[config.mk]
export PLATFORM = ihp-sg13g2
export DESIGN_NAME = wb_write_queue_flat
export DESIGN_NICKNAME = d
export VERILOG_FILES = /design/src/rtl/wb_write_queue_if.sv /design/src/rtl/wb_write_queue.sv /design/src/flat_wrapper.sv
export SDC_FILE = /design/constraint.sdc
export NUM_CORES = 1
export LEC_CHECK = 0
export BUFFER_PORTS_ARGS = -buffer_cell sg13g2_buf_4
export CAP_MARGIN = 0
export CORE_ASPECT_RATIO = 1.1
export CORE_UTILIZATION = 50
export DETAILED_ROUTE_END_ITERATION = 10
export GPL_TIMING_DRIVEN = 0
export PLACE_DENSITY = 0.75
export SYNTH_ARGS = -nofsm -noshare
export SYNTH_HDL_FRONTEND = slang
export SYNTH_SLANG_ARGS = --single-unit
[constraint.sdc]
create_clock -name clk -period 1.4 [get_ports clk]
set_input_delay 0.14 -clock clk [delete_from_list [all_inputs] [get_ports clk]]
set_output_delay 0.14 -clock clk [all_outputs]
set_load 0.005 [all_outputs]
[src/rtl/wb_write_queue_if.sv]
// Bundle for the write-back queue: producer stream, register-file write port,
// decode forwarding probes and occupancy.
interface wb_write_queue_if #(
    parameter int DEPTH = 4,
    parameter int AW    = 5,
    parameter int DW    = 32
);
    localparam int CW = $clog2(DEPTH) + 1;

    logic          in_valid;
    logic          in_ready;
    logic [AW-1:0] in_addr;
    logic [DW-1:0] in_data;

    logic [AW-1:0] wAddr;
    logic [DW-1:0] wData;
    logic          we;

    logic [AW-1:0] rAddr1;
    logic [AW-1:0] rAddr2;
    logic          fwd_hit1;
    logic [DW-1:0] fwd_data1;
    logic          fwd_hit2;
    logic [DW-1:0] fwd_data2;

    logic [CW-1:0] count;

    // Producer / decode / register-file side
    modport master (
        output in_valid, in_addr, in_data, rAddr1, rAddr2,
        input  in_ready, wAddr, wData, we,
        input  fwd_hit1, fwd_data1, fwd_hit2, fwd_data2, count
    );

    // Queue side
    modport slave (
        input  in_valid, in_addr, in_data, rAddr1, rAddr2,
        output in_ready, wAddr, wData, we,
        output fwd_hit1, fwd_data1, fwd_hit2, fwd_data2, count
    );
endinterface

[src/rtl/wb_write_queue.sv]
// In-order write-back queue feeding the register-file write port, one retire per cycle.
// Define WBQ_BYPASS_EN to build the decode forwarding search; otherwise fwd_* are tied to 0.
module wb_write_queue #(
    parameter int DEPTH = 4,
    parameter int AW    = 5,
    parameter int DW    = 32
) (
    input  logic             clk,
    input  logic             rst,
    wb_write_queue_if.slave  bus
);
    localparam int PW = $clog2(DEPTH);
    localparam int CW = PW + 1;

    logic [AW-1:0] ent_addr [DEPTH];
    logic [DW-1:0] ent_data [DEPTH];

    logic [PW-1:0] wr_ptr;
    logic [PW-1:0] rd_ptr;
    logic [CW-1:0] count_q;

    logic full;
    logic empty;
    logic push;
    logic pop;

    assign full  = (count_q == CW'(DEPTH));
    assign empty = (count_q == '0);

    // in_ready looks only at occupancy, never at the retire happening this cycle
    assign bus.in_ready = !rst && !full;

    // Register 0 is hardwired: the handshake completes but nothing is stored
    assign push = bus.in_valid && bus.in_ready && (bus.in_addr != '0);

    // A reset cycle discards the pending head instead of writing it
    assign pop = !rst && !empty;

    assign bus.we    = pop;
    assign bus.wAddr = empty ? '0 : ent_addr[rd_ptr];
    assign bus.wData = empty ? '0 : ent_data[rd_ptr];
    assign bus.count = count_q;

    always_ff @(posedge clk) begin
        if (rst) begin
            wr_ptr  <= '0;
            rd_ptr  <= '0;
            count_q <= '0;
        end else begin
            if (push) begin
                wr_ptr <= wr_ptr + PW'(1);
            end
            if (pop) begin
                rd_ptr <= rd_ptr + PW'(1);
            end
            case ({push, pop})
                2'b10:   count_q <= count_q + CW'(1);
                2'b01:   count_q <= count_q - CW'(1);
                default: count_q <= count_q;
            endcase
        end
    end

    always_ff @(posedge clk) begin
        if (push) begin
            ent_addr[wr_ptr] <= bus.in_addr;
            ent_data[wr_ptr] <= bus.in_data;
        end
    end

`ifdef WBQ_BYPASS_EN
    logic [DEPTH-1:0] ent_vld;
    logic [PW-1:0]    idx;
    logic             hit1;
    logic             hit2;
    logic [DW-1:0]    data1;
    logic [DW-1:0]    data2;

    always_ff @(posedge clk) begin
        if (rst) begin
            ent_vld <= '0;
        end else begin
            if (pop) begin
                ent_vld[rd_ptr] <= 1'b0;
            end
            if (push) begin
                ent_vld[wr_ptr] <= 1'b1;
            end
        end
    end

    // Walk oldest to newest so the newest match overwrites earlier ones
    always_comb begin
        idx   = '0;
        hit1  = 1'b0;
        hit2  = 1'b0;
        data1 = '0;
        data2 = '0;
        for (int i = 0; i < DEPTH; i++) begin
            idx = rd_ptr + PW'(i);
            if (ent_vld[idx] && (bus.rAddr1 != '0) && (ent_addr[idx] == bus.rAddr1)) begin
                hit1  = 1'b1;
                data1 = ent_data[idx];
            end
            if (ent_vld[idx] && (bus.rAddr2 != '0) && (ent_addr[idx] == bus.rAddr2)) begin
                hit2  = 1'b1;
                data2 = ent_data[idx];
            end
        end
    end

    assign bus.fwd_hit1  = hit1;
    assign bus.fwd_data1 = data1;
    assign bus.fwd_hit2  = hit2;
    assign bus.fwd_data2 = data2;
`else
    assign bus.fwd_hit1  = 1'b0;
    assign bus.fwd_data1 = '0;
    assign bus.fwd_hit2  = 1'b0;
    assign bus.fwd_data2 = '0;
`endif

endmodule

[src/flat_wrapper.sv]
// flat-port wrapper written by rule: the top's interface ports become plain ports
module wb_write_queue_flat 
#(
    parameter int DEPTH = 4,
    parameter int AW    = 5,
    parameter int DW    = 32
)
  (clk, rst, bus_in_valid, bus_in_addr, bus_in_data, bus_rAddr1, bus_rAddr2, bus_in_ready, bus_wAddr, bus_wData, bus_we, bus_fwd_hit1, bus_fwd_data1, bus_fwd_hit2, bus_fwd_data2, bus_count);
  wb_write_queue_if #(.DEPTH(DEPTH), .AW(AW), .DW(DW)) bus_i ();
  input  logic clk;
  input  logic rst;
  input wire logic [$bits(bus_i.in_valid)-1:0] bus_in_valid;
  input wire logic [$bits(bus_i.in_addr)-1:0] bus_in_addr;
  input wire logic [$bits(bus_i.in_data)-1:0] bus_in_data;
  input wire logic [$bits(bus_i.rAddr1)-1:0] bus_rAddr1;
  input wire logic [$bits(bus_i.rAddr2)-1:0] bus_rAddr2;
  output wire logic [$bits(bus_i.in_ready)-1:0] bus_in_ready;
  output wire logic [$bits(bus_i.wAddr)-1:0] bus_wAddr;
  output wire logic [$bits(bus_i.wData)-1:0] bus_wData;
  output wire logic [$bits(bus_i.we)-1:0] bus_we;
  output wire logic [$bits(bus_i.fwd_hit1)-1:0] bus_fwd_hit1;
  output wire logic [$bits(bus_i.fwd_data1)-1:0] bus_fwd_data1;
  output wire logic [$bits(bus_i.fwd_hit2)-1:0] bus_fwd_hit2;
  output wire logic [$bits(bus_i.fwd_data2)-1:0] bus_fwd_data2;
  output wire logic [$bits(bus_i.count)-1:0] bus_count;
  assign bus_i.in_valid = bus_in_valid;
  assign bus_i.in_addr = bus_in_addr;
  assign bus_i.in_data = bus_in_data;
  assign bus_i.rAddr1 = bus_rAddr1;
  assign bus_i.rAddr2 = bus_rAddr2;
  assign bus_in_ready = bus_i.in_ready;
  assign bus_wAddr = bus_i.wAddr;
  assign bus_wData = bus_i.wData;
  assign bus_we = bus_i.we;
  assign bus_fwd_hit1 = bus_i.fwd_hit1;
  assign bus_fwd_data1 = bus_i.fwd_data1;
  assign bus_fwd_hit2 = bus_i.fwd_hit2;
  assign bus_fwd_data2 = bus_i.fwd_data2;
  assign bus_count = bus_i.count;
  wb_write_queue #(.DEPTH(DEPTH), .AW(AW), .DW(DW)) u_core (.clk(clk), .rst(rst), .bus(bus_i));
endmodule
-- Word level (Yosys, flattened, before mapping)
Memories as Yosys holds them, arrays and structs flattened. A register that Yosys moved wholly into a read port is not among the register bits.
Cells that the tools add are included.
Widths: inputs -> output; s select.
- bits of input ports: 50
- latch bits: 0
- memories: 2
- ROM bits: 0
- bits in writable memories: 148
- output and inout port bits: 108
- register bits after elaboration: 7
- word-level logic and storage cells: 31
- memories (memory ; words ; bits a word ; read ports ; clocked after memory_dff ; write ports ; RTL line ; source):
    u_core.ent_data ; 4 ; 32 ; 1 ; 1 ; 1 ; wb_write_queue.sv:16 ; logic [DW-1:0] ent_data [DEPTH];
    u_core.ent_addr ; 4 ; 5 ; 1 ; 1 ; 1 ; wb_write_queue.sv:15 ; logic [AW-1:0] ent_addr [DEPTH];
- eq/ne operators: 3
- add/sub/neg operators: 4
- $lt $le $gt $ge: 0
- mux-type cells: 9
- divide/modulo/power cells: 0
- reduce and logical (&&, ||, !) cells: 10
- shift-type cells: 0
- $mul: 0
- bitwise gates (word level): 0
- operators by type and width (cell ; number):
    $mux 32 ; 1
    $mux 2 ; 4
    $pmux 3 s2 ; 1
    $mux 5 ; 1
    $reduce_bool 5->1 ; 1
    $add 2x1->2 const B ; 2
    $logic_and 1x1->1 ; 4
    $add 3x1->3 const B ; 1
    $eq 3x3->1 const B ; 1
    $logic_not 1->1 ; 3
    $logic_not 3->1 ; 1
    $sub 3x1->3 const B ; 1
    $eq 2x1->1 const B ; 1
    $eq 2x2->1 const B ; 1
    $mux 1 ; 2
    $reduce_bool 2->1 ; 1

-- Logic depth before layout (Yosys ltp)
Gate-level depths: netlist of the first run.
- depth after elaboration: 7
- gate-level depth with buffers: 7
- gate-level depth less buffers: 4

-- Least setup slack after synthesis of the first run
OpenSTA, ideal clock, no wires.
- kind: register -> register
- start point: reg u_core.count_q[1], in the netlist u_core.bus.count[1]
- end point: mem u_core.ent_data[3][10]
- library setup time: 118 ps
- period minus slack after synthesis: 1106 ps
- stages on the path, launching flop included: 8
- arrival: 988 ps
- path slack: 294 ps
- data required time: 1282 ps
- buffers on the path: 3
- cells stage by stage: dfrbpq_1 > nor2_2 > a22oi_1 > buf_4 > nand4_1 > buf_8 > buf_16 > mux2_1
- cells in the longest elaborated chain, start to end: 7
- RTL lines (element ; RTL line ; source):
    start, declared ; wb_write_queue.sv:20 ; logic [CW-1:0] count_q;
    start signal, assigned ; wb_write_queue.sv:57 ; 2'b10: count_q <= count_q + CW'(1);
    start signal, assigned ; wb_write_queue.sv:58 ; 2'b01: count_q <= count_q - CW'(1);
    start signal, assigned ; wb_write_queue.sv:59 ; default: count_q <= count_q;
    $eq 3x3->1 ; wb_write_queue.sv:27 ; assign full = (count_q == CW'(DEPTH));
    $logic_not 1->1 ; wb_write_queue.sv:31 ; assign bus.in_ready = !rst && !full;
    $logic_and 1x1->1 ; wb_write_queue.sv:31 ;
    $logic_and 1x1->1 (2 in a row) ; wb_write_queue.sv:34 ; assign push = bus.in_valid && bus.in_ready && (bus.in_addr != '0);
    $mux 1 ; wb_write_queue.sv:65 ; if (push) begin
    $mux 1 (not written as such) ; wb_write_queue.sv:67 ; ent_data[wr_ptr] <= bus.in_data;
    end, declared ; wb_write_queue.sv:16 ;
No other way between the ends.

==> metrics.md, run 1 <==
| Metric | Value |
|---|---|
| Final number of setup-violating endpoints | `0` |
| Worst Max-Slew Pin Slew | `0.228 ns` |
| Peak VDD IR | `15.9 mV` |
| Levels on crit path | `6` |
| ANT nets after route | `0` |
| Max frequency | `722 MHz` |
| CP cell instances | `buf_16, buf_16, buf_16, mux4_1, nor2b_2, buf_8` |
| Clock Root Buffer | `buf_8` |
| CTS sink count | `157` |
| Pins over their fanout limit | `1` |
| Total GRT Usage | `0.0896` |
| Final Non-Filler Cells | `956` |
| Final hold violation count | `0` |
| Sequential share of power | `0.539` |
| Largest net degree at the start of global routing | `17` |
| Warnings from Yosys | `1` |
| Part of the cycle the worst path needs | `0.989` |
| CP max FO | `8` |
| Period minus WS final | `1.38 ns` |
| Rel. slew slack | `0.909` |
| CTS buffer count | `49` |
| Cell Rows | `45` |
| Share of layout cells above drive strength 1 | `0.241` |
| P_leak | `632 nW` |
| # nets final | `1,005` |
| Initial Utilization | `0.512` |
| Htree depth | `5` |
| Worst setup endpoint | `bus_wData[29]` |
| Power per cell area | `758 nW/um^2` |
| Setup slack, reg-to-reg | `0.09 ns` |
| Post-synth top area share | `0.563` |
| CTS tree | `built` |
| Crit path capture type | `output pin` |
| Hold path start | `rst` |
| Max Cap Viol | `0` |
| Slew Viols, Final | `0` |
| Vias in the first global route | `5,358` |
| Syn-to-layout area delta | `45.4%` |
| Fillers | `1,030` |
| P_sw | `2.49 mW` |
| Avg WL per Cell | `27.7 um` |
| TNS Setup | `0 ns` |
| Slowest-stage cell, CP | `dfrbpq_2` |
| Worst reg2reg path depth | `9` |
| GR Overflow Total | `0` |
| CTS Buffer Depth | `3` |
| Hold Path Class | `in -> reg` |
| Int Power | `12.6 mW` |
| Top delay family on crit path | `buffers and inverters` |
| Violated checks | `fanout limit` |
| Status | `complete, but fails checks` |
| Sequential cell area fraction in the yosys report | `0.563` |
| Worst skew pair latency | `0.37 ns` |
| Critical path class | `reg -> out` |
| Vias | `4,802` |
| Crit path DAT | `1.24 ns` |
| # diodes | `0` |
| Synth area leader | `dfrbpq_1` |
| Clk slew on worst S/H paths | `0.03 ns` |
| Tap cells | `0` |
| Residual DRC | `0` |
| DRT iter0 DRCs | `193` |
| First-pass GRT wire length | `40.1 mm` |
| WL final | `26.5 mm` |
| Commonest cells after routing, fill and taps aside | `tiehi, dfrbpq_1, mux2_1, buf_4, buf_1` |
| Post-Synthesis Cells | `520` |
| Launching point of the worst reg2reg path | `u_core.bus.count[0]` |
| Drt pass-1 iters | `4` |
| RSZ-0062 raised after global routing | `true` |
| Port Buffer Count | `80` |
| Crit-path most repeated cell | `buf_16` |
| Netlist cell types | `29` |
| Synthesized area per cell | `26.3 um^2` |
| Placed cell count | `849` |
| Startpoint types | `register` |
| Max incr delay on CP | `0.20 ns` |
| Synth Cell Area | `13,700 um^2` |
| Clock share of power | `0.325` |
| Comb pwr share | `0.136` |
| Synth area leaders | `dfrbpq_1, mux2_1, mux4_1` |
| R2R Path End | `u_core.ent_data[3][29]` |
| Commonest non-fill, non-tap cell in the layout | `tiehi` |
| Initial antenna violation count | `0` |
| WP buf/inv | `4` |
| HPWL after detailed placement | `19.6 mm` |
| IO Count | `158` |
| Die X | `193 um` |
| Die area | `40,200 um^2` |
| Flops & latches, synth | `157` |
| Core area | `26,700 um^2` |
| Clock skew | `0.00579 ns` |
| GPL Wtd Cong | `0.545` |
| Sw frac | `0.165` |
| Critical Path RT | `1.26 ns` |
| Vias per inst | `5.02` |
| Die Y | `208 um` |
==> registers in the layout (all words and copies together), names as in the netlist, named ones only <==
signal,count
u_core.ent_data,128
u_core.ent_addr,20
u_core.bus.count,3
u_core.rd_ptr,2
u_core.wr_ptr,2
==> Yosys cell counts (all sizes together) <==
library cell	count
a21o	1
a21oi	2
a221oi	2
a22oi	1
and2	1
and3	1
buf	98
dfrbpq	157
inv	4
mux2	149
mux4	37
nand2	5
nand2b	1
nand3	1
nand4	2
nor2	5
nor2b	41
nor3	7
nor4	1
o21ai	1
tiehi	1
tielo	1
xnor2	1
==> routing by layer <==
layer / vias up / track usage / wire, um
Metal4: 2 / 0 / 275
Metal2: 2132 / 0.235 / 15200
Metal3: 44 / 0.134 / 11000
Metal5: - / 0 / 2
Metal1: 2624 / - / -
==> worst min-delay path by stage <==
stage | slack (ns) | depth (start not counted) | to
finish | 0.04 | 3 | u_core.wr_ptr[0]
detailed placement | 0.31 | 1 | u_core.ent_data[1][14]
floorplan | 0.27 | 1 | u_core.ent_data[1][22]
CTS | 0.03 | 3 | u_core.wr_ptr[0]
global route | 0.02 | 3 | u_core.wr_ptr[0]
global placement | 0.31 | 2 | register
==> through the flow <==
step	area [um^2]	hold WS, ns	util	total power, mW	setup WS (ns)
final	19900	0.0384	0.744	15.1	0.0153
after detailed placement	16600	0.310	0.623	9.87	-0.506
after CTS	19600	0.0254	0.735	15.0	-0.0409
after global routing	19900	0.0187	0.744	15.5	-0.0644
after global placement	16400	0.306	0.616	9.74	0.0679
after floorplan	15300	0.269	-	9.31	0.294
==> area by class of cell <==
cell class	count	area, um^2	area share
tie cells	223	1620	0.0814
plain buffers	95	1310	0.0659
clock buffers	49	1500	0.0757
inverters	4	21.8	0.00110
multi-input cells	259	4910	0.247
repair buffers	166	2800	0.141
flip-flops and latches	157	7700	0.387
clock inverters	3	16.3	0.000822
==> logic make-up (layout without fill, tap and decap cells) <==
kind of cell,count (synthesis),after routing,share of synthesized area
other,2,223,0.00106
xor gates and xnor gates,1,1,0.00106
AOI/OAI and AO/OA,7,7,0.00584
and+or+nand+nor,65,65,0.0441
buffers and inverters,102,317,0.0844
muxes,186,186,0.301
DFF,157,157,0.563
==> worst min-delay path, stage by stage <==
cell and delay, ns:
buf_4 0.08, nor2_1 0.03, mux2_1 0.11
==> power by group through the flow <==
| stage | Combinational, mW | Sequential [mW] | Clock (mW) |
|---|---|---|---|
| 3_5_place_dp | 1.71 | 8.16 | 0 |
| 2_1_floorplan | 1.33 | 7.99 | 0 |
| 5_1_grt | 2.20 | 8.20 | 5.13 |
| 6_report | 2.05 | 8.12 | 4.89 |
| 3_3_place_gp | 1.65 | 8.08 | 0 |
| 4_1_cts | 1.99 | 8.12 | 4.93 |
==> what timing repair did <==
action | in CTS | in global routing
gates resized for setup | 124 | 30
pin swaps | 3 | 0
setup endpoints to repair | 158 | 110
hold buffers | 38 | 0
setup buffers | 11 | 10
endpoints found under the hold margin | 149 | 0
No activity file was read; power rests on OpenSTA's default activity.
==> inputs of run 2 (changes only) <==
CAP_MARGIN = not set   (was 0)
CORE_ASPECT_RATIO = 0.5   (was 1.1)
CORE_UTILIZATION = 30   (was 50)
PLACE_DENSITY = not set   (was 0.75)
==> run 2 against run 1 <==
The flow still finishes with violations (fanout limit). Flip-flop and latch count is the same. Register-to-register slack is essentially flat. Count of clock-buffer cells in the layout is the same. First-iteration DRC count shrank 18%. Clock power grew 40%. Sequential share of layout area grew 0.47 points. Power grew 11%. Final area shrank 1.2%. Critical path depth grew 2. Worst setup slack gained 0.056 ns. Critical path type unchanged. Critical endpoint is now bus_wData[20]. Largest cell class unchanged. Largest power group unchanged.
==> metrics.md, run 2 (synthesis gave the netlist of run 1 again) <==
| Metric | Value |
|---|---|
| Cell Rows | `39 (was 45)` |
| Vias per inst | `4.92 (was 5.02)` |
| Die Y | `186 um (was 208 um)` |
| Vias in the first global route | `5,026 (was 5,358)` |
| Final number of setup-violating endpoints | `0 (unchanged)` |
| Slowest-stage cell, CP | `dfrbpq_2 (unchanged)` |
| Max reg flops | `128 (unchanged)` |
| Status | `complete, but fails checks (unchanged)` |
| CP cell instances | `buf_8, nor3_2, buf_2, buf_8, buf_16, buf_16, nor2b_2, buf_8 (was buf_16, buf_16, buf_16, mux4_1, nor2b_2, buf_8)` |
| Worst skew pair latency | `0.28 ns (was 0.37 ns)` |
| ANT nets after route | `0 (unchanged)` |
| CTS Buffer Depth | `3 (unchanged)` |
| Crit path DAT | `1.19 ns (was 1.24 ns)` |
| Syn-to-layout area delta | `43.7% (was 45.4%)` |
| Drt pass-1 iters | `4 (unchanged)` |
| # diodes | `0 (unchanged)` |
| Slew Viols, Final | `0 (unchanged)` |
| Violated checks | `fanout limit (unchanged)` |
| GR Overflow Total | `0 (unchanged)` |
| Area of the multi-input gates | `4840 um^2 (was 4910 um^2)` |
| Largest Register | `u_core.ent_data (unchanged)` |
| Hold Path Class | `in -> reg (unchanged)` |
| # nets final | `967 (was 1,005)` |
| Commonest non-fill, non-tap cell in the layout | `tiehi (unchanged)` |
| CTS tree | `built (unchanged)` |
| Initial Utilization | `0.308 (was 0.512)` |
| CTS buffer count | `49 (unchanged)` |
| Post-placement cell area | `16,600 um^2 (unchanged)` |
| Critical path class | `reg -> out (unchanged)` |
| Avg WL per Cell | `27.6 um (was 27.7 um)` |
| Part of the cycle the worst path needs | `0.949 (was 0.989)` |
| Final hold violation count | `0 (unchanged)` |
| Die X | `337 um (was 193 um)` |
| Max incr delay on CP | `0.18 ns (was 0.20 ns)` |
| Htree depth | `5 (unchanged)` |
| Rel. slew slack | `0.912 (was 0.909)` |
| Worst Max-Slew Pin Slew | `0.221 ns (was 0.228 ns)` |
| Max frequency | `753 MHz (was 722 MHz)` |
| CTS sink count | `157 (unchanged)` |
| WL final | `25.3 mm (was 26.5 mm)` |
| Cts hold-fix bufs | `0 (was 38)` |
| Commonest cells after routing, fill and taps aside | `tiehi, dfrbpq_1, mux2_1, buf_1, buf_4 (was tiehi, dfrbpq_1, mux2_1, buf_4, buf_1)` |
| Die area | `62,600 um^2 (was 40,200 um^2)` |
| Period minus WS final | `1.33 ns (was 1.38 ns)` |
| Port Buffer Count | `80 (unchanged)` |
| HPWL after detailed placement | `19.0 mm (was 19.6 mm)` |
| Max Cap Viol | `0 (unchanged)` |
| Clock Root Buffer | `buf_16 (was buf_8)` |
| Initial antenna violation count | `0 (unchanged)` |
| Clock skew | `0.00349 ns (was 0.00579 ns)` |
| RSZ-0062 raised after global routing | `true (unchanged)` |
| Fillers | `2,495 (was 1,030)` |
| Peak VDD IR | `7.26 mV (was 15.9 mV)` |
| IO Count | `158 (unchanged)` |
| Crit path capture type | `output pin (unchanged)` |
| P_leak | `1740 nW (was 632 nW)` |
| FF/Latch Area | `7700 um^2 (unchanged)` |
| Power per cell area | `855 nW/um^2 (was 758 nW/um^2)` |
| TNS Setup | `0 ns (unchanged)` |
| Design area | `19,600 um^2 (was 19,900 um^2)` |
| Total GRT Usage | `0.0532 (was 0.0896)` |
| Critical Path RT | `1.26 ns (about the same)` |
| DRT iter0 DRCs | `158 (was 193)` |
| Pins over their fanout limit | `1 (unchanged)` |
| Crit-path most repeated cell | `buf_8 (was buf_16)` |
| Residual DRC | `0 (unchanged)` |
| CP max FO | `8 (unchanged)` |
| Share of layout cells above drive strength 1 | `0.218 (was 0.241)` |
| Core area | `44,400 um^2 (was 26,700 um^2)` |
| First-pass GRT wire length | `37.9 mm (was 40.1 mm)` |
| Clk slew on worst S/H paths | `0.02 ns (was 0.03 ns)` |
| Startpoint types | `register (unchanged)` |
| Largest net degree at the start of global routing | `17 (unchanged)` |
| Tap cells | `0 (unchanged)` |
| Vias | `4,520 (was 4,802)` |
| GPL Wtd Cong | `0.506 (was 0.545)` |
run 2: changes by cell type in the layout (fill, tap and decap cells not counted), sizes merged:
cell,delta
dlygate4sd3,-38
run 2: power breakdown:
group	switching, mW	internal, mW
Clock	1.78	5.07
Combinational	0.522	1.32
Sequential	0.393	7.70
Total	2.69	14.1
run 2: area by class of cell:
| type | instances | share of cell area |
|---|---|---|
| timing repair buffer | 128 | 0.101 |
| sequential | 157 | 0.392 |
| clock buffer | 49 | 0.113 |
| multi-input combinational | 259 | 0.246 |
| tie | 223 | 0.0824 |
| buffer | 95 | 0.0627 |
| clock inverter | 3 | 0.000831 |
| inverter | 4 | 0.00111 |
run 2: through the flow:
| step | std cells | hold WS (ns) | power, mW | setup WS [ns] | utilization |
|---|---|---|---|---|---|
| final | 918 | 0.0601 | 16.8 | 0.0715 | 0.442 |
| after detailed placement | 849 | 0.309 | 9.86 | -0.555 | 0.374 |
| after global routing | 918 | 0.0222 | 17.3 | -0.0458 | 0.442 |
| after CTS | 908 | 0.0280 | 16.9 | -0.0212 | 0.437 |
| after global placement | 821 | 0.305 | 9.77 | -0.0335 | 0.370 |
| after floorplan | 741 | 0.269 | 9.31 | 0.294 | - |
run 2: timing repair:
| action | in CTS | in global routing |
|---|---|---|
| setup buffers | 7 | 13 |
| pin swaps | 3 | 1 |
| endpoints found under the setup margin | 161 | 118 |
| gates resized for setup | 93 | 14 |
| cloned | 0 | 0 |
run 2: worst max-delay path: cells and delay by family (launching register included):
| kind | cells | cell delay (ns) |
|---|---|---|
| buf+inv | 6 | 0.54 |
| flops | 1 | 0.18 |
| simple gates | 2 | 0.18 |
run 2: routing by layer:
metal | wire length, um | share of wire | vias up | global-route usage
Metal1 | - | - | 2537 | -
Metal2 | 15100 | 0.60 | 1961 | 0.142
Metal3 | 10100 | 0.40 | 22 | 0.0776
Metal4 | 89 | 0.0035 | 0 | 0
Metal5 | 0 | 0 | - | 0
run 2: worst paths after layout:
| kind | to | depth (start not counted) | start | slack, ns |
|---|---|---|---|---|
| worst max-delay path | bus_wData[20] | 8 | u_core.bus.count[2] | 0.07 |
| worst min-delay path | u_core.ent_data[3][7] | 2 | bus_in_data[7] | 0.06 |
| worst max register to register | u_core.ent_data[3][30] | 9 | u_core.bus.count[0] | 0.10 |
| worst min register to register | u_core.ent_data[0][6] | 1 | u_core.ent_data[0][6] | 0.31 |
==> inputs of run 3 (changes only) <==
SETUP_SLACK_MARGIN = 0.15   (was not set)
==> run 3 against run 2 <==
The run still ends with fanout limit unresolved. Cell count grew 3.7%. Register-to-register slack better by 0.06 ns. Via count up 3.5%. Flip-flop and latch count stayed put. Final area up 6.6%. Wire length increased by 5.5%. Sequential share of layout area shrank 2.4 points. Count of clock-buffer cells in the layout unchanged. Clock skew hardly changed. Utilization up 2.9 points. Clock power hardly changed. Critical path type unchanged. Largest cell class unchanged.
==> metrics.md, run 3 (synthesis gave the netlist of run 1 again) <==
| Metric | Value |
|---|---|
| Status | `complete, but fails checks (unchanged)` |
| Violated checks | `fanout limit (unchanged)` |
| Residual DRC | `0 (unchanged)` |
| IO Count | `158 (unchanged)` |
| WL final | `26.7 mm (was 25.3 mm)` |
| Final number of setup-violating endpoints | `0 (unchanged)` |
| Die Y | `186 um (unchanged)` |
| Worst setup margin | `0.0382 ns (was 0.0715 ns)` |
| Clock Root Buffer | `buf_16 (unchanged)` |
| Worst Max-Slew Pin Slew | `0.218 ns (was 0.221 ns)` |
| Hold Path Class | `in -> reg (unchanged)` |
| TNS Setup | `0 ns (unchanged)` |
| Power per cell area | `815 nW/um^2 (was 855 nW/um^2)` |
| CTS buffer count | `49 (unchanged)` |
| GR Metal4 Demand/Resource | `0 (unchanged)` |
| Largest net degree at the start of global routing | `17 (unchanged)` |
| Sequential share of power | `0.475 (was 0.482)` |
| Final hold violation count | `0 (unchanged)` |
| Clock share of power | `0.402 (was 0.408)` |
| Share of layout cells above drive strength 1 | `0.265 (was 0.218)` |
| Total GRT Usage | `0.0543 (was 0.0532)` |
| Peak VDD IR | `18.2 mV (was 7.26 mV)` |
| Critical path class | `reg -> out (unchanged)` |
| Slowest-stage cell, CP | `mux4_1 (was dfrbpq_2)` |
| # diodes | `0 (unchanged)` |
| Critical Path RT | `1.26 ns (about the same)` |
| Launching point of the worst reg2reg path | `u_core.bus.count[2] (was u_core.bus.count[0])` |
| Crit path DAT | `1.22 ns (was 1.19 ns)` |
| Crit-path most repeated cell | `buf_8 (unchanged)` |
| Worst skew pair latency | `0.28 ns (about the same)` |
| Clk slew on worst S/H paths | `0.02 ns (about the same)` |
| CTS sink count | `157 (unchanged)` |
| Clock skew | `0.00310 ns (was 0.00349 ns)` |
| CTS tree | `built (unchanged)` |
| GRT busiest layer | `Metal2 (unchanged)` |
| Vias | `4,680 (was 4,520)` |
| Max reg flops | `128 (unchanged)` |
| Max incr delay on CP | `0.21 ns (was 0.18 ns)` |
| Htree depth | `5 (unchanged)` |
| Die area | `62,600 um^2 (unchanged)` |
| RSZ-0062 raised after global routing | `true (unchanged)` |
| Sw frac | `0.163 (was 0.160)` |
| Startpoint types | `register (unchanged)` |
| GR Util Metal2 | `0.147 (was 0.142)` |
| GPL Wtd Cong | `0.506 (unchanged)` |
| Largest Register | `u_core.ent_data (unchanged)` |
| Vias per inst | `4.92 (about the same)` |
| First-pass GRT wire length | `38.7 mm (was 37.9 mm)` |
| Syn-to-layout area delta | `53.2% (was 43.7%)` |
| Die X | `337 um (unchanged)` |
| Part of the cycle the worst path needs | `0.973 (was 0.949)` |
| Period minus WS final | `1.36 ns (was 1.33 ns)` |
| CP max FO | `7 (was 8)` |
| Tap cells | `0 (unchanged)` |
| Max frequency | `734 MHz (was 753 MHz)` |
| Rel. slew slack | `0.913 (was 0.912)` |
| Initial antenna violation count | `0 (unchanged)` |
| Drt pass-1 iters | `6 (was 4)` |
| Max Cap Viol | `0 (unchanged)` |
| Slew Viols, Final | `0 (unchanged)` |
| Int Power | `14.3 mW (was 14.1 mW)` |
| Cell Rows | `39 (unchanged)` |
| P_leak | `1700 nW (was 1740 nW)` |
| # nets final | `1,001 (was 967)` |
| Hold path start | `bus_in_data[7] (unchanged)` |
| Pre-CTS setup slack | `-0.555 ns (unchanged)` |
| ANT nets after route | `0 (unchanged)` |
| Core area | `44,400 um^2 (unchanged)` |
| Commonest cells after routing, fill and taps aside | `tiehi, dfrbpq_1, mux2_1, buf_1, buf_16 (was tiehi, dfrbpq_1, mux2_1, buf_1, buf_4)` |
| Metal3 Use GR | `0.0781 (was 0.0776)` |
| Top delay family on crit path | `buffers and inverters (unchanged)` |
| GR Overflow Total | `0 (unchanged)` |
| Vias in the first global route | `5,098 (was 5,026)` |
| Initial Utilization | `0.308 (unchanged)` |
| Pins over their fanout limit | `1 (unchanged)` |
| Commonest non-fill, non-tap cell in the layout | `tiehi (unchanged)` |
| WP buf/inv | `5 (was 6)` |
| Crit path capture type | `output pin (unchanged)` |
| P_sw | `2.78 mW (was 2.69 mW)` |
| Comb pwr share | `0.123 (was 0.110)` |
| Port Buffer Count | `80 (unchanged)` |
| Avg WL per Cell | `28.0 um (was 27.6 um)` |
| DRT iter0 DRCs | `184 (was 158)` |
| HPWL after detailed placement | `19.0 mm (unchanged)` |
| CTS Buffer Depth | `3 (unchanged)` |
| CP cell instances | `buf_8, buf_16, buf_1, buf_8, mux4_1, nor2b_2, buf_8 (was buf_8, nor3_2, buf_2, buf_8, buf_16, buf_16, nor2b_2, buf_8)` |
## run 3: power by group through the flow
stage	logic (mW)	clock network, mW	registers, mW
finish	2.09	6.86	8.11
global route	2.24	7.13	8.20
CTS	1.93	6.91	8.11
detailed placement	1.72	0	8.14
global placement	1.67	0	8.10
floorplan	1.33	0	7.99
## run 3: final cells by class
| type | instances | area (um^2) |
|---|---|---|
| clock buffers | 49 | 2220 |
| repair buffers | 159 | 3120 |
| flip-flops and latches | 157 | 7700 |
| multi-input cells | 259 | 4930 |
| inverters | 4 | 21.8 |
| plain buffers | 98 | 1310 |
| clock inverters | 3 | 16.3 |
| tie cells | 223 | 1620 |
| fillers | 2362 | 23500 |
## run 3: routing by layer
layer	vias up	routed length, um
Metal4	0	337
Metal5	-	0
Metal3	42	10300
Metal2	2031	16000
Metal1	2607	-
## run 3: per-stage QoR
stage / hold slack, ns / cells / util / power [mW] / area, um^2
after global placement: 0.305 / 821 / 0.370 / 9.77 / 16400
after floorplan: 0.269 / 741 / - / 9.31 / 15300
after detailed placement: 0.309 / 849 / 0.374 / 9.86 / 16600
final: 0.0591 / 952 / 0.471 / 17.1 / 20900
after global routing: 0.0223 / 952 / 0.471 / 17.6 / 20900
after CTS: 0.0279 / 924 / 0.448 / 16.9 / 19900
## run 3: repair_timing
item,4_1_cts,5_1_grt
setup buffers,23,28
pin swaps,4,1
hold buffers,0,0
cloned,0,0
resized for setup,135,90
endpoints found under the setup margin,166,134
## run 3: final timing paths
kind	to	slack, ns	cells after the start
max	bus_wData[31]	0.04	7
max reg2reg	u_core.ent_data[2][14]	0.16	9
min	u_core.ent_data[3][7]	0.06	2
min reg2reg	u_core.ent_data[0][6]	0.31	1
